`src/rtl/sm4_pkg.sv`:
```
// Shared SM4 definitions: datapath widths and the tau sequencer state encoding.
package sm4_pkg;

  localparam int unsigned SM4_BYTE_W = 8;
  localparam int unsigned SM4_WORD_W = 32;

  typedef enum logic [1:0] {
    StIdle,
    StIssue,
    StWait,
    StDone
  } tau_state_t;

endpackage

```
`src/rtl/sm4_tau_seq.sv`:
```
// sm4_tau_seq: word-level initiator for the byte-serial sm4_sbox handshake.
// Accepts a 32-bit word and pushes its four bytes (MSB first) through an
// external S-box one at a time. Returns tau(A) = (S(a0),S(a1),S(a2),S(a3)).
//
// Ports:
//   clk, rst            - clock (rising edge), synchronous active-high reset
//   start, din          - request pulse (sampled in idle only) and input word
//   busy                - high from the cycle after acceptance through done
//   done, dout          - one-cycle completion pulse; dout held until next start
//   err                 - timeout flag, pulses with done (0 unless timeout built)
//   sbox_start, sbox_x  - one-cycle S-box request and the byte presented
//   sbox_finish         - S-box result strobe
//   sbox_dout           - S-box result, sampled on sbox_finish
//
// Build option: define SM4_TAU_TIMEOUT_EN to add a per-byte wait limit of
// TIMEOUT_CYCLES; on expiry the block finishes with err=1 and dout=0.
module sm4_tau_seq
  import sm4_pkg::*;
#(
  parameter int unsigned TIMEOUT_CYCLES = 16
) (
  input  logic                  clk,
  input  logic                  rst,
  input  logic                  start,
  input  logic [SM4_WORD_W-1:0] din,
  output logic                  busy,
  output logic                  done,
  output logic [SM4_WORD_W-1:0] dout,
  output logic                  err,
  output logic                  sbox_start,
  output logic [SM4_BYTE_W-1:0] sbox_x,
  input  logic                  sbox_finish,
  input  logic [SM4_BYTE_W-1:0] sbox_dout
);

  tau_state_t            state_q, state_d;
  logic [1:0]            idx_q, idx_d;
  logic [SM4_WORD_W-1:0] word_q, word_d;
  logic [SM4_WORD_W-1:0] res_q, res_d;
  logic [SM4_WORD_W-1:0] dout_q, dout_d;
  logic                  tmo_hit;

  // The timeout counter is 8 bits wide, so the limit must fit in it.
  tau_timeout_range: assert property (@(posedge clk)
    (TIMEOUT_CYCLES >= 1) && (TIMEOUT_CYCLES <= 255));

`ifdef SM4_TAU_TIMEOUT_EN
  logic [7:0] tmo_cnt_q, tmo_cnt_d;
  logic       err_q;

  always_comb begin
    tmo_cnt_d = tmo_cnt_q;
    if (state_q == StIssue) begin
      tmo_cnt_d = '0;
    end else if ((state_q == StWait) && !sbox_finish) begin
      tmo_cnt_d = tmo_cnt_q + 8'd1;
    end
  end

  // A finish in the expiring cycle takes priority: the byte is captured instead.
  assign tmo_hit = (state_q == StWait) && !sbox_finish && (tmo_cnt_d == 8'(TIMEOUT_CYCLES));

  always_ff @(posedge clk) begin
    if (rst) begin
      tmo_cnt_q <= '0;
      err_q     <= 1'b0;
    end else begin
      tmo_cnt_q <= tmo_cnt_d;
      err_q     <= tmo_hit;  // set on the edge into done, cleared on the edge out
    end
  end

  assign err = err_q;
`else
  assign tmo_hit = 1'b0;
  assign err     = 1'b0;
`endif

  always_comb begin
    state_d = state_q;
    idx_d   = idx_q;
    word_d  = word_q;
    res_d   = res_q;
    dout_d  = dout_q;
    unique case (state_q)
      StIdle: begin
        if (start) begin
          word_d  = din;
          idx_d   = 2'd3;
          state_d = StIssue;
        end
      end
      StIssue: begin
        state_d = StWait;
      end
      StWait: begin
        if (sbox_finish) begin
          res_d[SM4_BYTE_W*idx_q +: SM4_BYTE_W] = sbox_dout;
          if (idx_q == 2'd0) begin
            // Publish the word on entry to done so dout is valid with the pulse.
            dout_d  = res_d;
            state_d = StDone;
          end else begin
            idx_d   = idx_q - 2'd1;
            state_d = StIssue;
          end
        end else if (tmo_hit) begin
          dout_d  = '0;
          state_d = StDone;
        end
      end
      StDone: begin
        state_d = StIdle;
      end
      default: state_d = StIdle;
    endcase
  end

  always_ff @(posedge clk) begin
    if (rst) begin
      state_q <= StIdle;
      idx_q   <= 2'd3;
      word_q  <= '0;
      res_q   <= '0;
      dout_q  <= '0;
    end else begin
      state_q <= state_d;
      idx_q   <= idx_d;
      word_q  <= word_d;
      res_q   <= res_d;
      dout_q  <= dout_d;
    end
  end

  assign busy       = (state_q != StIdle);
  assign done       = (state_q == StDone);
  assign sbox_start = (state_q == StIssue);
  assign dout       = dout_q;
  // Byte held for the whole issue/wait window; zero while not in a transaction.
  assign sbox_x     = ((state_q == StIssue) || (state_q == StWait)) ?
                      word_q[SM4_BYTE_W*idx_q +: SM4_BYTE_W] : '0;

endmodule

```
`config.mk`:
```
export PLATFORM = ihp-sg13g2
export DESIGN_NAME = sm4_tau_seq
export DESIGN_NICKNAME = d
export VERILOG_FILES = /design/src/rtl/sm4_pkg.sv /design/src/rtl/sm4_tau_seq.sv
export SDC_FILE = /design/constraint.sdc
export NUM_CORES = 1
export LEC_CHECK = 0
export CAP_MARGIN = 10
export CORE_ASPECT_RATIO = 0.7
export CORE_MARGIN = 22
export CORE_UTILIZATION = 50
export CTS_BUF_LIST = sg13g2_buf_4
export CTS_CLUSTER_DIAMETER = 80
export DETAILED_ROUTE_END_ITERATION = 12
export DONT_BUFFER_PORTS = 1
export GPL_TIMING_DRIVEN = 0
export PLACE_DENSITY = 0.68
export SLEW_MARGIN = 20
export SYNTH_ARGS = -nofsm -noshare
export SYNTH_HDL_FRONTEND = slang
export SYNTH_SLANG_ARGS = --single-unit
```
`constraint.sdc`:
```
create_clock -name clk -period 1.4 [get_ports clk]
set_input_delay 0.14 -clock clk [delete_from_list [all_inputs] [get_ports clk]]
set_output_delay 0.14 -clock clk [all_outputs]
set_load 0.02 [all_outputs]
```
After elaboration in Yosys (flattened, before gate mapping)
Cells that the tools add are included.
{"block": "totals", "word_cells": 38, "output_inout_bits": 44, "input_bits": 44, "regBits": 100}
{"block": "classes", "add_sub_neg": 2, "n_reduce_logical": 10, "shifts": 3, "eq_ne": 6, "n_mux": 12}
{"op": "$mux W32", "count": 2}
{"op": "$neg A5 Y34", "count": 1}
{"op": "$shift A8 B34 Y32 const A", "count": 1}
{"op": "$shiftx A8 B34 Y32", "count": 1}
{"op": "$bwmux W32", "count": 1}
{"op": "$shiftx A32 B6 Y8", "count": 1}
{"op": "$mux W2", "count": 6}
{"op": "$mux W8", "count": 1}
{"op": "$pmux W2 S4", "count": 1}
{"op": "$ne A2 B2 Y1 const B", "count": 3}
{"op": "$reduce_and A2 Y1", "count": 3}
{"op": "$eq A2 B2 Y1 const B", "count": 2}
{"op": "$logic_not A2 Y1", "count": 2}
{"op": "$pmux W2 S2", "count": 1}
{"op": "$reduce_and A4 Y1", "count": 1}
{"op": "$reduce_bool A2 Y1", "count": 2}
{"op": "$reduce_and A3 Y1", "count": 1}
{"op": "$eq A2 B1 Y1 const B", "count": 1}
{"op": "$sub A2 B1 Y2 const B", "count": 1}
{"op": "$logic_or A1 B1 Y1", "count": 1}

Depth between registers and ports, before layout
Gate-level depths: netlist of the first run.
{"block": "depth", "word_depth": 5, "ltp_mapped": 6, "ltp_nobuf": 3}

Worst setup path before layout of the first run
Ideal clock, no wire load.
{"block": "synth_timing", "path_type": "flip-flop to output port", "startpoint": "register state_q[0]", "endpoint": "output sbox_x[0]", "required_ns": 1.260, "slack_ns": 0.395, "path_stages_with_launch": 6, "t_arrival_ns": 0.865, "path_cell_list": "dfrbpq_1 -> buf_16 -> nor2b_1 -> or2_1 -> buf_2 -> and2_1"}
{"block": "synth_between", "elab_chain_len": 3}
{"element": "from (decl)", "line_no": "sm4_tau_seq.sv:36", "text": "tau_state_t state_q, state_d;"}
{"element": "from (signal assigned)", "line_no": "sm4_tau_seq.sv:121", "text": "state_q <= StIdle;"}
{"element": "from (signal assigned)", "line_no": "sm4_tau_seq.sv:127", "text": "state_q <= state_d;"}
{"element": "$eq A2 B1 Y1"}
{"element": "named net sbox_start", "line_no": "sm4_tau_seq.sv:30", "text": "output logic sbox_start,"}
{"element": "$logic_or A1 B1 Y1", "line_no": "sm4_tau_seq.sv:140", "text": "assign sbox_x = ((state_q == StIssue) || (state_q == StWait)) ?"}
{"element": "$mux W8", "line_no": "sm4_tau_seq.sv:140"}
{"element": "to (decl)", "line_no": "sm4_tau_seq.sv:31", "text": "output logic [SM4_BYTE_W-1:0] sbox_x,"}
The timed path passes the listed nets, and every way through them passes these cells.

Worst setup path after layout of the first run
{"block": "layout_timing", "startpoint": "register idx_q[0]", "endpoint": "output sbox_x[6]"}
{"block": "layout_between", "elab_chain_len": 2}
{"element": "from (decl)", "line_no": "sm4_tau_seq.sv:37", "text": "logic [1:0] idx_q, idx_d;"}
{"element": "from (signal assigned)", "line_no": "sm4_tau_seq.sv:128", "text": "idx_q <= idx_d;"}
{"element": "$shiftx A32 B6 Y8", "line_no": "sm4_tau_seq.sv:141", "text": "word_q[SM4_BYTE_W*idx_q +: SM4_BYTE_W] : '0;"}
{"element": "$mux W8", "line_no": "sm4_tau_seq.sv:140"}
Every way passes these cells.

==> run metrics, run 1 <==
Slew Limit Fails=0; Die X=199 um; standard-cell rows=28; mux contribution to synthesized area=15.8%; TritonCTS clock tree=built; Tot GR Track Use=7.71%; Routed Antenna Nets=0; Hold Path Class=in -> reg; Netlist cell types=28; Seq/Total Area, Yosys=53.8%; leading area contributor after synthesis=dfrbpq_1; maximum clock rate=0.757 GHz; vias=3,372; Starting Density=51.2%; Clock Tree Root=buf_4; Final #Nets=638; Critical Path End=sbox_x[6]; Tot Pwr=5.05 mW; CTS sink cnt=92; clk_skew=0.00412 ns; max-fanout violation count=1; data arrival time of the critical path=1.18 ns; largest family of logic cells by synthesized area=simple AND/OR/NAND/NOR gates; DR vias/cell=5.66; largest stage delay on the critical path=0.23 ns; Setup TNS Final=0 ns; synthesized area=0.00838 mm^2; Seq cells post-synth=92; Worst-Margin Slew=0.310 ns; max-cap viol count=0; Final Cycle Share=94.3%; final hold vios=0; Routed WL per cell=29.1 um; 1st-iter DRT viols=189; number of global-route vias before repair=3,695; Mapped Avg Cell Area=19.9 um^2; post-synthesis compound-gate area fraction=7.68%; Cell Count, Final, Fillers Out=596; CP startpoint=idx_q[0]; post-CTS setup buffer count=0; cts bufs inserted=17; core area=0.0164 mm^2; Routed WL=17,300 um; CP max FO=8; outcome=finished, violations left; CP max stage cell=mux4_1; leak pwr=446 nW; crit end category=primary output; clock transition at the registers of the reported paths=0.05 ns; RSZ-0062 raised after global routing=no; setup violators final=0; VDD IR max=4.17 mV; Die Ht=152 um; post-detail-place hpwl=13,400 um; Pwr Density=495 mW/mm^2; Reg2Reg Depth=6; Max clock buf depth=2; fin crit period=1.32 ns; Port Buf Inserts=0; CP Cell Sequence=buf_2, buf_4, buf_8, buf_16, mux4_1, and2_2; CP startpoint kind=flip-flop; R2R Setup Slk=0.12 ns; Worst Path Required=1.26 ns; worst r2r src=state_q[0]; initial antenna violation count=0; slew margin rel.=87.6%; drt first pass iters=4; YS warnings=1; ant diodes=0; Final Hold Slack=0.0645 ns; area added between synthesis and finish=21.6%; dpl cells=543; share of cells above drive strength 1=11.2%; Die ar.=0.0303 mm^2; Layout Utilization=62.3%; Routability Congestion=0.498; ranking of synthesized cells by area=dfrbpq_1, mux2_1, nor2b_1, a21oi_1, o21ai_1; Remaining Overflow, GRT=0; number of H-tree levels=4; DRC Markers=0; Clk Latency, worst-skew pair=0.29 ns; CP Class=reg -> out; area share of xor/xnor cells in the synthesized design=0%; RR Endpoint=res_q[21]; Simple-Gate Fraction of Synth Area=16.2%; first-pass GRT wire length=25,900 um; post-synth top area share=53.8%; failing checks=max-fanout violations; IO Pins=88; Synth Instances=421; largest net degree at the start of global routing=17; Tap Cells=0
-- stage by stage --
stage	cell area, um^2	setup WS, ns
3_5_place_dp	9270	-0.159
2_1_floorplan	9040	0.395
6_report	10200	0.0793
4_1_cts	10200	0.00577
5_1_grt	10200	0.00778
3_3_place_gp	9040	0.214
-- cells in the mapped netlist (all sizes together) --
master	instances
dfrbpq	92
nor2b	89
mux2	56
buf	43
a21oi	36
o21ai	35
nand3	32
and2	11
mux4	8
nand2b	3
nor2	3
nor3	3
inv	2
nand3b	2
or2	2
nand2	1
or3	1
tiehi	1
tielo	1
-- sequential cells by signal (all words and copies together), names as in the netlist --
| name | flops |
|---|---|
| dout | 32 |
| word_q | 32 |
| res_q | 24 |
| idx_q | 2 |
| state_q | 2 |
-- cells in the final DEF, fill, tap and decap left out, types with 3 or more instances in the layout --
cell type	netlist	routed
tiehi	1	92
a21oi_1	36	36
inv_1	1	5
buf_2	17	16
o21ai_1	35	35
nand3_1	32	32
dfrbpq_1	92	90
buf_4	1	19
buf_8	1	6
nor2b_1	89	87
mux2_1	53	53
mux2_2	3	3
mux4_1	8	8
buf_16	4	4
dlygate4sd3_1	0	34
nor2_1	3	3
buf_1	20	44
and2_2	0	9
-- metal layers --
metal   vias to the layer above  wire (um)  GRT usage [%]
Metal4                        6        317              0
Metal5                        -         21              0
Metal1                     1772          -              -
Metal2                     1526       8590           17.3
Metal3                       68       8390           13.8
-- report_power, final --
| group | internal [mW] | switching (mW) |
|---|---|---|
| Combinational | 0.173 | 0.210 |
| Clock | 0.452 | 0.562 |
| Sequential | 3.62 | 0.0319 |
| Total | 4.24 | 0.803 |
-- what timing repair did --
item	CTS	global route
gates cloned	0	0
hold endpoints to repair	33	1
setup endpoints to repair	32	25
hold buffers	33	1
pin swaps	2	2
resized for setup	24	9
-- worst max-delay path, delay by kind of cell (launching register included) --
kind,cells,cell delay [ns]
AND/OR/NAND/NOR,1,0.12
multiplexers,1,0.23
buffers and inverters,4,0.36
flip-flops,1,0.18
-- cell type report --
class	count	area (um^2)
clock inverter	4	21.8
timing repair buffer	65	864
buffer	41	508
sequential	92	4510
clock buffer	17	247
multi-input combinational	282	3350
tie	93	675
inverter	2	12.7
fill	815	6170
-- kinds of logic after synthesis --
group                  count (synthesis)
other                                  2
buffers and inverters                 45
muxes                                 64
AOI/OAI and AO/OA                     71
and+or+nand+nor                      147
DFF                                   92
-- worst min-delay path by stage --
stage,cells past startpoint,slack (ns),endpoint,from
final,3,0.06,state_q[1],sbox_finish
after global routing,3,0.04,state_q[1],sbox_finish
after CTS,3,0.007,state_q[0],sbox_finish
after detailed placement,2,0.26,word_q[31],din[31]
after global placement,2,0.25,word_q[31],din[31]
after floorplan,2,0.25,word_q[31],din[31]
No activity file was read; power rests on OpenSTA's default activity.
==> run 2, diff against run 1 <==
- CTS_BUF_LIST: sg13g2_buf_4 -> default
- RECOVER_POWER: default -> 25
==> run 2 against run 1 <==
The flow still finishes with violations (max-fanout violations); register-to-register slack about the same; critical path depth stayed put; global-route usage rose by 0.17 points; first-iteration DRC count grew 1.6%; non-clock buffer count is 1 higher; critical path type unchanged; critical endpoint is now sbox_x[1]; highest routed layer is now Metal4.
==> run metrics, run 2 (synthesis results as in run 1) <==
RSZ-0062 raised after global routing=no; Port Buf Inserts=0; post-detail-place hpwl=13,400 um; CP max stage cell=mux4_1; CTS sink cnt=92; Worst Path Required=1.26 ns; IO Pins=88; worst r2r src=state_q[0]; outcome=finished, violations left; dpl cells=543; TritonCTS clock tree=built; number of H-tree levels=4; area of placed instances=0.00927 mm^2; DR vias/cell=5.60; CP Class=reg -> out; DRC Markers=0; RR Endpoint=dout[20]; Clock Tree Root=buf_8; Starting Density=51.2%; 1st-iter DRT viols=192; CP max FO=8; first-pass GRT wire length=26,200 um; Remaining Overflow, GRT=0; vias=3,344; Setup TNS Final=0 ns; Final Hold Slack=0.0632 ns; Layout Utilization=65.5%; slew margin rel.=88.0%; Final #Nets=639; WL Metal4=322 um; fin crit period=1.32 ns; max-cap viol count=0; failing checks=max-fanout violations; Routed Antenna Nets=0; Tot Pwr=6.55 mW; highest routed layer=Metal4; Worst-Margin Slew=0.300 ns; R2R Setup Slk=0.12 ns; core area=0.0164 mm^2; VDD IR max=10.8 mV; Cell Count, Final, Fillers Out=597; share of cells above drive strength 1=11.4%; CP startpoint=idx_q[0]; CP Cell Sequence=buf_2, buf_4, buf_8, buf_16, mux4_1, and2_2; number of global-route vias before repair=3,704; Routed WL=17,500 um; clock transition at the registers of the reported paths=0.03 ns; drt first pass iters=4; ant diodes=0; Die Ht=152 um; hold path startpoint=sbox_finish; largest stage delay on the critical path=0.23 ns; data arrival time of the critical path=1.18 ns; Hold Path Stages=3; Pwr Density=612 mW/mm^2; routed length on Metal3=8460 um; post-route cell area=0.0107 mm^2; worst slack, placed=-0.159 ns; Final Cycle Share=94.6%; largest net degree at the start of global routing=17; Reg2Reg Depth=7; leak pwr=432 nW; Tap Cells=0; CP startpoint kind=flip-flop; commonest non-fill, non-tap cell in the layout=tiehi; max-fanout violation count=1; crit end category=primary output; final hold vios=0; area added between synthesis and finish=27.7%; commonest cells after routing, fill and taps aside=tiehi, dfrbpq_1, nor2b_1; Routed WL per cell=29.4 um; Tot GR Track Use=7.88%; Metal2 Wirelength=8770 um; Die ar.=0.0303 mm^2; clk_skew=0.0176 ns; Max clock buf depth=2; Routability Congestion=0.498; cts bufs inserted=17; worst setup margin=0.0756 ns; setup violators final=0; Slew Limit Fails=0; hold path endpoint=state_q[1]; Hold Path Class=in -> reg; Clk Latency, worst-skew pair=0.31 ns; Die X=199 um; initial antenna violation count=0; standard-cell rows=28; maximum clock rate=0.755 GHz
run 2: changes by cell type in the layout (fill, tap and decap cells not counted):
| cell | delta |
|---|---|
| buf_4 | -16 |
| buf_1 | -1 |
| buf_16 | +16 |
| buf_8 | +1 |
| buf_2 | +1 |
| dfrbpq_2 | -1 |
| dfrbpq_1 | +1 |
run 2: final cells by class:
| type | count | area [um^2] |
|---|---|---|
| clock buffers | 17 | 749 |
| plain buffers | 42 | 517 |
| flip-flops and latches | 92 | 4510 |
| clock inverters | 4 | 21.8 |
| inverters | 2 | 12.7 |
| multi-input cells | 282 | 3350 |
| repair buffers | 65 | 871 |
| tie cells | 93 | 675 |
| fillers | 776 | 5650 |
run 2: power breakdown:
part	total [mW]	switching, mW	internal, mW
clock	2.50	0.780	1.72
combinational	0.386	0.211	0.175
sequential	3.67	0.0306	3.64
total	6.55	1.02	5.53
run 2: how the worst max path moves through the flow:
| stage | to | slack [ns] | cells after the start |
|---|---|---|---|
| 2_1_floorplan | sbox_x[0] | 0.39 | 5 |
| 3_3_place_gp | sbox_x[1] | 0.21 | 5 |
| 3_5_place_dp | word_q[18] | -0.16 | 9 |
| 4_1_cts | sbox_x[1] | 0.002 | 6 |
| 5_1_grt | sbox_x[1] | 0.006 | 6 |
| 6_report | sbox_x[1] | 0.08 | 6 |
run 2: critical path, delay by kind of cell, from the launching register on:
family | cells | cell delay, ns
muxes | 1 | 0.23
buffers and inverters | 4 | 0.36
and+or+nand+nor | 1 | 0.13
DFF | 1 | 0.17
run 2: routing by layer:
layer / vias up / global-route usage (%)
Metal1: 1777 / -
Metal4: 0 / 0
Metal3: 58 / 13.8
Metal5: - / 0
Metal2: 1509 / 18.2
run 2: repair_timing:
item / CTS / global route
pin swaps: 2 / 2
setup endpoints to repair: 32 / 27
endpoints found under the hold margin: 33 / 1
gates resized for setup: 23 / 11
setup buffers: 0 / 0
hold buffers: 33 / 1
==> run 3, diff against run 2 <==
- clock period: 1.4 -> 1.35 ns (I/O delays scaled with it)
==> run 3 against run 2 <==
The flow still finishes with violations (max-fanout violations); worst hold slack got worse by 0.0039 ns; clock power rose by 4%; die area did not move; non-clock buffer count rose by 3; design area rose by 0.30%; total power rose by 3.8%; sequential power rose by 4%; largest power group unchanged.
==> run metrics, run 3 (synthesis results as in run 1) <==
Critical Path End=sbox_x[1]; Tot Pwr=6.80 mW; cts bufs inserted=17; Cell Count, Final, Fillers Out=600; Sequential Power Share=56.0%; Starting Density=51.2%; Remaining Overflow, GRT=0; standard-cell rows=28; Die ar.=0.0303 mm^2; Port Buf Inserts=0; final hold vios=0; drt first pass iters=4; R2R Setup Slk=0.09 ns; cell mode on critical path=buf_8; CP max stage cell=mux4_1; largest stage delay on the critical path=0.23 ns; area added between synthesis and finish=28.1%; CTS sink cnt=92; Routed WL=17,500 um; Tap Cells=0; IO Pins=88; initial antenna violation count=0; first-pass GRT wire length=26,400 um; CP max FO=8; Slew Limit Fails=0; Clock Tree Root=buf_8; area of placed instances=0.00927 mm^2; CP Class=reg -> out; commonest cells after routing, fill and taps aside=tiehi, dfrbpq_1, nor2b_1; Routed Antenna Nets=0; worst r2r src=state_q[0]; Pwr Density=633 mW/mm^2; Die Ht=152 um; post-route cell area=0.0107 mm^2; sw frac=15.6%; commonest non-fill, non-tap cell in the layout=tiehi; Final Cycle Share=94.4%; core area=0.0164 mm^2; Reg2Reg Depth=7; largest net degree at the start of global routing=17; Worst Path Required=1.22 ns; CP startpoint kind=flip-flop; Tot GR Track Use=7.94%; worst slack, placed=-0.204 ns; fill count=773; max-cap viol count=0; Routability Congestion=0.498; CP Cell Sequence=buf_2, buf_8, buf_8, buf_16, mux4_1, and2_2; Clk Latency, worst-skew pair=0.30 ns; RR Endpoint=dout[20]; data arrival time of the critical path=1.14 ns; clk_skew=0.0162 ns; worst setup margin=0.0754 ns; leak pwr=430 nW; internal power=5.74 mW; DRC Markers=0; Die X=199 um; TritonCTS clock tree=built; post-detail-place hpwl=13,400 um; Final #Nets=642; number of H-tree levels=4; dpl cells=543; crit end category=primary output; setup violators final=0; switching pwr=1.06 mW; maximum clock rate=0.785 GHz; Worst-Margin Slew=0.301 ns; DR vias/cell=5.59; outcome=finished, violations left; failing checks=max-fanout violations; clock transition at the registers of the reported paths=0.03 ns; max-fanout violation count=1; Routed WL per cell=29.1 um; slew margin rel.=88.0%; share of cells above drive strength 1=11.5%; Hold Path Class=in -> reg; RSZ-0062 raised after global routing=yes; ant diodes=0; combinational share of power=5.9%; clock share of power=38.1%; fin crit period=1.27 ns; CP startpoint=idx_q[0]; vias=3,351; number of global-route vias before repair=3,715; VDD IR max=11.1 mV; Max clock buf depth=2; 1st-iter DRT viols=212
[run 3: timing repair]
| action | in CTS | in global routing |
|---|---|---|
| endpoints found under the setup margin | 34 | 31 |
| setup buffers | 0 | 4 |
| gates resized for setup | 29 | 7 |
| hold endpoints to repair | 33 | 1 |
| pin swaps | 3 | 1 |
| hold buffers | 33 | 1 |
[run 3: how the worst min path moves through the flow]
stage | end | start | depth (start not counted)
after CTS | state_q[0] | sbox_finish | 3
after detailed placement | word_q[31] | din[31] | 2
final | state_q[1] | sbox_finish | 3
after global routing | idx_q[0] | sbox_finish | 3
after global placement | word_q[31] | din[31] | 2
after floorplan | word_q[31] | din[31] | 2
[run 3: layout make-up]
type	instances	area [um^2]	area share, %
Buffer	41	508	4.73
Multi-Input combinational cell	282	3350	31.2
Clock inverter	4	21.8	0.203
Clock buffer	17	749	6.98
Inverter	2	12.7	0.118
Tie cell	93	675	6.28
Timing Repair Buffer	69	913	8.50
Sequential cell	92	4510	42.0
[run 3: routing by layer]
layer	wire length [um]	part of all wire [%]	vias up	global-route usage [%]
Metal3	8440	48	53	13.8
Metal1	-	-	1786	-
Metal4	407	2.3	0	0
Metal5	0	0	-	0
Metal2	8640	49	1512	18.4
[run 3: metrics by stage]
stage / util (%) / hold slack (ns) / setup TNS, ns
floorplan: - / 0.242 / 0
global placement: 55.3 / 0.250 / 0
detailed placement: 56.7 / 0.254 / -5.54
CTS: 65.2 / 0.00124 / 0
global route: 65.7 / 0.0342 / -0.0197
finish: 65.7 / 0.0593 / 0
[run 3: critical path, delay by kind of cell, from the launching register on]
kind          cells  cell delay, ns
flops             1            0.17
simple gates      1            0.12
buf+inv           4            0.33
mux               1            0.23
[run 3: power by group through the flow]
stage               registers (mW)  clock network (mW)  logic, mW
global route                  3.81                2.73      0.442
finish                        3.80                2.59      0.400
floorplan                     3.82                   0      0.229
global placement              3.83                   0      0.284
CTS                           3.80                2.63      0.385
detailed placement            3.83                   0      0.310
